==> src/rtl/fret_hit_scorer_pkg.sv <==
// Shared types and constants for the fret hit scorer: lane identities, key map,
// scoring constants, judge FSM encodings and the multiplier helper.
package fret_hit_scorer_pkg;

   localparam int NUM_LANES  = 5;
   localparam int HIT_POINTS = 10;
   localparam int MULT_MAX   = 4;
   localparam int STREAK_W   = 7;
   localparam int MULT_W     = 3;
   localparam int LANE_W     = 3;
   localparam int Y_W        = 10;

   typedef enum logic [2:0] {
      LANE_GREEN  = 3'd0,
      LANE_RED    = 3'd1,
      LANE_YELLOW = 3'd2,
      LANE_BLUE   = 3'd3,
      LANE_ORANGE = 3'd4
   } lane_e;

   localparam logic [7:0] LANE_KEYCODE [NUM_LANES] = '{8'h04, 8'h16, 8'h07, 8'h09, 8'h0A};

   typedef enum logic [0:0] {
      IDLE  = 1'b0,
      JUDGE = 1'b1
   } judge_state_e;

   localparam logic [0:0] ST_IDLE  = 1'b0;
   localparam logic [0:0] ST_JUDGE = 1'b1;

   // min(MULT_MAX, 1 + streak/10)
   function automatic logic [MULT_W-1:0] mult_of(input logic [STREAK_W-1:0] streak);
      logic [STREAK_W-1:0] tens;
      tens = streak / 7'd10;
      if (tens >= 7'(MULT_MAX - 1)) begin
         return 3'(MULT_MAX);
      end else begin
         return 3'(tens) + 3'd1;
      end
   endfunction

endpackage

==> src/rtl/fret_hit_scorer_if.sv <==
// Bundle between the keyboard/sprite stage and the scorer: key and note inputs,
// per-lane pulses and the score/streak/multiplier readout.
interface fret_hit_scorer_if #(
   parameter int NUM_LANES = 5,
   parameter int SCORE_W   = 16
);
   logic [7:0]             keycode;
   logic [NUM_LANES*10-1:0] note_y;
   logic [NUM_LANES-1:0]   note_valid;
   logic [NUM_LANES-1:0]   hit_pulse;
   logic [NUM_LANES-1:0]   miss_pulse;
   logic [SCORE_W-1:0]     score;
   logic [6:0]             streak;
   logic [2:0]             multiplier;
   logic                   busy;

   modport master (
      output keycode, note_y, note_valid,
      input  hit_pulse, miss_pulse, score, streak, multiplier, busy
   );

   modport slave (
      input  keycode, note_y, note_valid,
      output hit_pulse, miss_pulse, score, streak, multiplier, busy
   );
endinterface

==> src/rtl/fret_hit_scorer_frame_tick_sync.sv <==
// Brings VGA vertical sync into the Clk domain and emits a one-cycle tick on its
// rising edge, three Clk cycles after the VS rise.
module frame_tick_sync (
   input  logic Clk,
   input  logic Reset,
   input  logic async_in,
   output logic tick
);

   logic meta_r;
   logic sync_r;
   logic prev_r;
   logic tick_r;

   // two-flop synchronizer, then a registered rising-edge detect
   always_ff @(posedge Clk or posedge Reset) begin
      if (Reset) begin
         meta_r <= 1'b0;
         sync_r <= 1'b0;
         prev_r <= 1'b0;
         tick_r <= 1'b0;
      end else begin
         meta_r <= async_in;
         sync_r <= meta_r;
         prev_r <= sync_r;
         tick_r <= sync_r & ~prev_r;
      end
   end

   assign tick = tick_r;

endmodule

==> src/rtl/fret_hit_scorer.sv <==
// Judges key presses against falling notes once per frame, one lane per cycle,
// and maintains score, streak and multiplier.
module fret_hit_scorer
   import fret_hit_scorer_pkg::*;
#(
   parameter int ZONE_TOP   = 400,
   parameter int ZONE_BOT   = 440,
   parameter int MISS_Y     = 460,
   parameter int SCORE_W    = 16,
   parameter int STREAK_MAX = 99
) (
   input  logic Clk,
   input  logic Reset,
   input  logic frame_clk,
   fret_hit_scorer_if.slave bus
);

   logic                  tick_s;
   logic [NUM_LANES-1:0]  key_hit_s;
   logic [NUM_LANES-1:0]  press_s;
   logic [NUM_LANES-1:0]  inzone_s;
   logic [NUM_LANES-1:0]  beyond_s;
   logic [NUM_LANES-1:0]  fresh_s;
   logic [NUM_LANES-1:0]  sel_s;
   logic [NUM_LANES-1:0]  prev_r;
   logic [NUM_LANES-1:0]  pending_r;
   logic [NUM_LANES-1:0]  consumed_r;
   logic [NUM_LANES-1:0]  passed_r;

   logic [0:0]            state_r;
   logic                  busy_r;
   logic [LANE_W-1:0]     lane_cnt_r;
   logic [NUM_LANES-1:0]  hit_pulse_r;
   logic [NUM_LANES-1:0]  miss_pulse_r;
   logic [SCORE_W-1:0]    score_r;
   logic [STREAK_W-1:0]   streak_r;
   logic [MULT_W-1:0]     mult_r;

   logic                  judging_s;
   logic                  hit_s;
   logic                  bad_s;
   logic                  pass_s;
   logic [6:0]            points_s;
   logic [SCORE_W:0]      sum_s;
   logic [SCORE_W-1:0]    score_next_s;
   logic [STREAK_W-1:0]   streak_next_s;

   frame_tick_sync u_tick (
      .Clk      (Clk),
      .Reset    (Reset),
      .async_in (frame_clk),
      .tick     (tick_s)
   );

   // per-lane key decode, note position classification and judge-lane select
   always_comb begin
      key_hit_s = '0;
      press_s   = '0;
      inzone_s  = '0;
      beyond_s  = '0;
      fresh_s   = '0;
      sel_s     = '0;
      for (int i = 0; i < NUM_LANES; i++) begin
         key_hit_s[i] = (bus.keycode == LANE_KEYCODE[i]);
         press_s[i]   = key_hit_s[i] & ~prev_r[i];
         inzone_s[i]  = bus.note_valid[i]
                        & (bus.note_y[Y_W*i +: Y_W] >= 10'(ZONE_TOP))
                        & (bus.note_y[Y_W*i +: Y_W] <= 10'(ZONE_BOT));
         beyond_s[i]  = bus.note_valid[i] & (bus.note_y[Y_W*i +: Y_W] > 10'(MISS_Y));
         fresh_s[i]   = ~bus.note_valid[i] | (bus.note_y[Y_W*i +: Y_W] < 10'(ZONE_TOP));
         sel_s[i]     = (lane_cnt_r == 3'(i));
      end
   end

   // verdict for the lane under judgement this cycle
   always_comb begin
      judging_s = (state_r == ST_JUDGE);
      hit_s     = 1'b0;
      bad_s     = 1'b0;
      pass_s    = 1'b0;
      if (judging_s) begin
         if (|(sel_s & pending_r & inzone_s & ~consumed_r)) begin
            hit_s = 1'b1;
         end else if (|(sel_s & pending_r)) begin
            bad_s = 1'b1;
         end else if (|(sel_s & beyond_s & ~consumed_r & ~passed_r)) begin
            pass_s = 1'b1;
         end else begin
            hit_s = 1'b0;
         end
      end else begin
         hit_s = 1'b0;
      end
   end

   // saturating score add and streak update; multiplier comes from the pre-hit streak
   always_comb begin
      points_s      = {4'b0000, mult_r} * 7'd10;
      sum_s         = {1'b0, score_r} + (SCORE_W+1)'(points_s);
      score_next_s  = score_r;
      streak_next_s = streak_r;
      if (hit_s) begin
         score_next_s = sum_s[SCORE_W] ? {SCORE_W{1'b1}} : sum_s[SCORE_W-1:0];
         if (streak_r >= 7'(STREAK_MAX)) begin
            streak_next_s = 7'(STREAK_MAX);
         end else begin
            streak_next_s = streak_r + 7'd1;
         end
      end else if (bad_s | pass_s) begin
         streak_next_s = 7'd0;
      end else begin
         streak_next_s = streak_r;
      end
   end

   // press history and the pending/consumed/passed flag arrays
   always_ff @(posedge Clk or posedge Reset) begin
      if (Reset) begin
         prev_r     <= '0;
         pending_r  <= '0;
         consumed_r <= '0;
         passed_r   <= '0;
      end else begin
         prev_r <= key_hit_s;
         for (int i = 0; i < NUM_LANES; i++) begin
            // a fresh press wins over the judge's clear so it survives to the next frame
            pending_r[i] <= press_s[i] | (pending_r[i] & ~(judging_s & sel_s[i]));
            if (fresh_s[i]) begin
               consumed_r[i] <= 1'b0;
               passed_r[i]   <= 1'b0;
            end else begin
               if (hit_s & sel_s[i]) begin
                  consumed_r[i] <= 1'b1;
               end
               if (pass_s & sel_s[i]) begin
                  passed_r[i] <= 1'b1;
               end
            end
         end
      end
   end

   // judge FSM: one lane per cycle after each frame tick; ticks while judging are dropped
   always_ff @(posedge Clk or posedge Reset) begin
      if (Reset) begin
         state_r    <= ST_IDLE;
         busy_r     <= 1'b0;
         lane_cnt_r <= 3'd0;
      end else begin
         case (state_r)
            ST_IDLE: begin
               lane_cnt_r <= 3'd0;
               if (tick_s) begin
                  state_r <= ST_JUDGE;
                  busy_r  <= 1'b1;
               end
            end
            ST_JUDGE: begin
               if (lane_cnt_r == 3'(NUM_LANES - 1)) begin
                  state_r    <= ST_IDLE;
                  busy_r     <= 1'b0;
                  lane_cnt_r <= 3'd0;
               end else begin
                  lane_cnt_r <= lane_cnt_r + 3'd1;
               end
            end
            default: begin
               state_r    <= ST_IDLE;
               busy_r     <= 1'b0;
               lane_cnt_r <= 3'd0;
            end
         endcase
      end
   end

   // registered pulses and score outputs
   always_ff @(posedge Clk or posedge Reset) begin
      if (Reset) begin
         hit_pulse_r  <= '0;
         miss_pulse_r <= '0;
         score_r      <= '0;
         streak_r     <= 7'd0;
         mult_r       <= 3'd1;
      end else begin
         hit_pulse_r  <= hit_s ? sel_s : '0;
         miss_pulse_r <= (bad_s | pass_s) ? sel_s : '0;
         score_r      <= score_next_s;
         streak_r     <= streak_next_s;
         mult_r       <= mult_of(streak_next_s);
      end
   end

   assign bus.hit_pulse  = hit_pulse_r;
   assign bus.miss_pulse = miss_pulse_r;
   assign bus.score      = score_r;
   assign bus.streak     = streak_r;
   assign bus.multiplier = mult_r;
   assign bus.busy       = busy_r;

endmodule

==> src/flat_wrapper.sv <==
// flat-port wrapper written by rule: the top's interface ports become plain ports
module fret_hit_scorer_flat import fret_hit_scorer_pkg::*;
#(
   parameter int ZONE_TOP   = 400,
   parameter int ZONE_BOT   = 440,
   parameter int MISS_Y     = 460,
   parameter int SCORE_W    = 16,
   parameter int STREAK_MAX = 99
)
  (Clk, Reset, frame_clk, bus_keycode, bus_note_y, bus_note_valid, bus_hit_pulse, bus_miss_pulse, bus_score, bus_streak, bus_multiplier, bus_busy);
  fret_hit_scorer_if #(.NUM_LANES(5), .SCORE_W(SCORE_W)) bus_i ();
  input  logic Clk;
  input  logic Reset;
  input  logic frame_clk;
  input wire logic [$bits(bus_i.keycode)-1:0] bus_keycode;
  input wire logic [$bits(bus_i.note_y)-1:0] bus_note_y;
  input wire logic [$bits(bus_i.note_valid)-1:0] bus_note_valid;
  output wire logic [$bits(bus_i.hit_pulse)-1:0] bus_hit_pulse;
  output wire logic [$bits(bus_i.miss_pulse)-1:0] bus_miss_pulse;
  output wire logic [$bits(bus_i.score)-1:0] bus_score;
  output wire logic [$bits(bus_i.streak)-1:0] bus_streak;
  output wire logic [$bits(bus_i.multiplier)-1:0] bus_multiplier;
  output wire logic [$bits(bus_i.busy)-1:0] bus_busy;
  assign bus_i.keycode = bus_keycode;
  assign bus_i.note_y = bus_note_y;
  assign bus_i.note_valid = bus_note_valid;
  assign bus_hit_pulse = bus_i.hit_pulse;
  assign bus_miss_pulse = bus_i.miss_pulse;
  assign bus_score = bus_i.score;
  assign bus_streak = bus_i.streak;
  assign bus_multiplier = bus_i.multiplier;
  assign bus_busy = bus_i.busy;
  fret_hit_scorer #(.ZONE_TOP(ZONE_TOP), .ZONE_BOT(ZONE_BOT), .MISS_Y(MISS_Y), .SCORE_W(SCORE_W), .STREAK_MAX(STREAK_MAX)) u_core (.Clk(Clk), .Reset(Reset), .frame_clk(frame_clk), .bus(bus_i));
endmodule
==> config.mk <==
export PLATFORM = ihp-sg13g2
export DESIGN_NAME = fret_hit_scorer_flat
export DESIGN_NICKNAME = d
export VERILOG_FILES = /design/src/rtl/fret_hit_scorer_pkg.sv /design/src/rtl/fret_hit_scorer_if.sv /design/src/rtl/fret_hit_scorer_frame_tick_sync.sv /design/src/rtl/fret_hit_scorer.sv /design/src/flat_wrapper.sv
export SDC_FILE = /design/constraint.sdc
export NUM_CORES = 1
export LEC_CHECK = 0
export ABC_CLOCK_PERIOD_IN_PS = 2000
export BUFFER_PORTS_ARGS = -buffer_cell sg13g2_buf_4
export CELL_PAD_IN_SITES_DETAIL_PLACEMENT = 1
export CELL_PAD_IN_SITES_GLOBAL_PLACEMENT = 2
export CORE_MARGIN = 20
export CORE_UTILIZATION = 35
export CTS_BUF_LIST = sg13g2_buf_8
export CTS_CLUSTER_SIZE = 6
export DETAILED_ROUTE_END_ITERATION = 12
export GPL_TIMING_DRIVEN = 1
export PLACE_DENSITY_LB_ADDON = 0.1
export SETUP_SLACK_MARGIN = 0.5
export SYNTH_ARGS = -nofsm -noshare
export SYNTH_HDL_FRONTEND = slang
export SYNTH_SLANG_ARGS = --single-unit
==> constraint.sdc <==
create_clock -name Clk -period 2 [get_ports Clk]
set_clock_uncertainty 0.05 [all_clocks]
set_input_delay 0.4 -clock Clk [delete_from_list [all_inputs] [get_ports Clk]]
set_output_delay 0.4 -clock Clk [all_outputs]
set_load 0.01 [all_outputs]
==> flow_summary.ini <==
[run_status]
status = finished, violations left
violations = max-fanout violations

[clock_tree]
cts_buffer_depth = 2
clockRootBuffer = buf_8
cts_max_level = 4
cts_tree = built
numCtsBuffers = 17
insertion_delay_ps = 230
cts_sinks = 65
cts.clk_slew.worst_paths_ps = 30

[finish]
fin_area_um2 = 9730
antenna_cells = 0
n_fill_cell = 1324
final_cell_mix = buf_4, buf_1, dfrbpq_1
layout.area.seq_um2 = 3190
drive_above_1_share = 0.310
stdcell_count = 649
multi_input_area_um2 = 3500
syn2layout_area_growth_pct = 39.5
nNetsFinal = 702
final_common_cell = buf_4

[synth]
ys_seq_elements = 65
yosysTopAreaCellShare = 0.457
synth_comb_area_leader = simple AND/OR/NAND/NOR gates
synth.avg_cell_area_um2 = 15.5
synth_warnings = 1
synth_area_leaders = dfrbpq_1, o21ai_1, nor2_1
ys_seq_area_frac = 0.457
synthSimpleGateAreaFrac = 0.295
synth-xor-area-share = 0.0146
syn_nets = 516
synth_compound_area_frac = 0.143
syn_area_um2 = 6970
yosys.area.top_type = dfrbpq_1
muxShareOfSynthArea = 0.0234
yosysUniqueCellTypes = 39
netlist_instances = 450

[global_routing]
grt_overflow = 0
track_usage = 0.0741
grt_max_degree = 17
grt_pass1_wl_um = 27700
antenna_found_initial = 0
first_global_vias = 4004

[critical_path]
crit_chain = buf_8, nor2_2, nand4_1, buf_2, nor3_2, a221oi_1, a21o_1, a21o_1, buf_1, or2_1, o21ai_1, nand3b_1
regToRegSetupSlack_ps = 260
rr_endpoint = u_core.bus.multiplier[0]$_DFF_PP1_
cp_slowest_cell = dfrbpq_2
cpMostUsedCell = a21o_1
cp.depth = 12
worst-path-buf-inv = 3
slowest_delay_ps = 220
path_class = flop to flop
required_ps = 2050
critPathTopFamily = compound AO/OA/AOI/OAI gates
arrival_ps = 1790
r2r_start = u_core.lane_cnt_r[0]$_DFF_PP0_
crit_fanout = 5
endpoint_kind = flop
critPathLaunchType = flop
r2r_cells = 12

[place]
post-dp-hpwl_um = 14000
placedCellCount = 564
place_area_um2 = 8430
place.port_buffers = 102
gp_congestion = 0.543

[sta]
period_needed_ps = 1740
rsz0062_at_grt = yes
hold_viol = 0
worst_pin_slew_ps = 272
drv_slew = 0
fin_tns_setup_ps = 0
max_slew_margin = 0.892
drv_fanout = 1
whs_ps = 146
setup_viol = 0
max_freq_ghz = 0.576
fin_crit_sh = 0.868

[power_and_ir_drop]
peakVddDrop_mv = 6.77
p_leak_nw = 594
total_power_w = 0.00417
powerDensity_nw_per_um2 = 429

[floorplan]
rows = 36
chipHeight_um = 181
start_util = 0.364
fp.dieW_um = 181
ios = 103
core-area_um2 = 19100
die_area_um2 = 32800
num_tap_cells = 0

[job]
maxCapViolations = 0

[detailed_routing]
num_vias = 3835
drt-total-wl_um = 18300
drtAntennaViolNets = 0
drt_iter0_markers = 156
via_per_inst = 5.91
drt_first_pass_iters = 4
wl_per_cell_um = 28.2
drc = 0

[min_path]
holdPathEnd = u_core.u_tick.sync_r$_DFF_PP0_
hp-start = u_core.u_tick.meta_r$_DFF_PP0_
min_path_cells = 0
holdCritPathClass = flop to flop
-- metal layers --
metal / GRT usage / share of wire / routed length [µm] / vias up
Metal2: 0.188 / 0.55 / 10100 / 1774
Metal3: 0.117 / 0.44 / 8010 / 50
Metal5: 0 / 0 / 0 / -
Metal4: 0 / 0.011 / 208 / 0
Metal1: - / - / - / 2011
-- sequential cells by signal, indices dropped and copies added (netlist names), 5 cells and up --
signal / cells
u_core.bus.score: 16
u_core.consumed_r: 5
u_core.pending_r: 5
u_core.bus.miss_pulse: 5
u_core.bus.streak: 7
u_core.prev_r: 5
u_core.bus.hit_pulse: 5
u_core.passed_r: 5
-- cells in the mapped netlist (all sizes together) --
library cell / instances
dfrbpq: 65
nor2: 49
o21ai: 39
nand2: 35
inv: 31
a21oi: 28
nor3: 24
buf: 21
nor2b: 19
a21o: 17
nand3: 17
nand4: 16
and2: 13
a22oi: 9
mux2: 9
nor4: 9
or2: 9
nand2b: 8
or4: 8
xnor2: 6
a221oi: 5
nand3b: 4
and3: 3
or3: 3
and4: 2
xor2: 1
-- where the power goes --
part | switching [W] | internal [W]
combinational | 0.000533 | 0.000548
sequential | 0.0000988 | 0.00193
clock | 0.000416 | 0.000640
total | 0.00105 | 0.00312
-- cell families after synthesis --
kind of cell	count (synthesis)
flip-flops	65
XOR/XNOR	7
AND/OR/NAND/NOR	219
multiplexers	9
AO/OA/AOI/OAI	98
buffers and inverters	52
-- through the flow --
| stage | util | worst slack (ps) |
|---|---|---|
| finish | 0.508 | 264 |
| global route | 0.508 | 172 |
| CTS | 0.489 | 344 |
| detailed placement | 0.440 | 56.8 |
| global placement | 0.440 | 111 |
| floorplan | - | 346 |
-- worst max-delay path by stage --
stage / startpoint / end / slack, ps
4_1_cts: u_core.lane_cnt_r[1]$_DFF_PP0_ / u_core.bus.multiplier[1]$_DFF_PP0_ / 340
3_3_place_gp: bus_note_y[26] / u_core.bus.multiplier[1]$_DFF_PP0_ / 110
5_1_grt: u_core.lane_cnt_r[1]$_DFF_PP0_ / u_core.bus.multiplier[1]$_DFF_PP0_ / 170
2_1_floorplan: bus_note_y[36] / u_core.bus.multiplier[1]$_DFF_PP0_ / 350
3_5_place_dp: bus_note_y[26] / u_core.bus.multiplier[1]$_DFF_PP0_ / 60
6_report: u_core.lane_cnt_r[0]$_DFF_PP0_ / u_core.bus.multiplier[0]$_DFF_PP1_ / 260
-- worst register-to-register path: cells and delay by family, from the launching register on --
kind | cells | stage delay [ps]
simple gates | 5 | 450
flops | 1 | 220
compound gates | 4 | 590
buf+inv | 3 | 290
-- layout make-up --
class	instances	area share
clock inverter	15	0.00839
sequential	65	0.328
inverter	31	0.0175
clock buffer	17	0.0412
multi-input combinational	333	0.360
timing repair buffer	188	0.245
-- repair_timing --
| item | in CTS | in global routing |
|---|---|---|
| pin swaps | 31 | 24 |
| setup buffers | 30 | 23 |
| hold buffers | 0 | 0 |
| gates resized for setup | 41 | 35 |
| endpoints found under the setup margin | 44 | 43 |
Note: power is estimated with default switching activity, not from simulation.
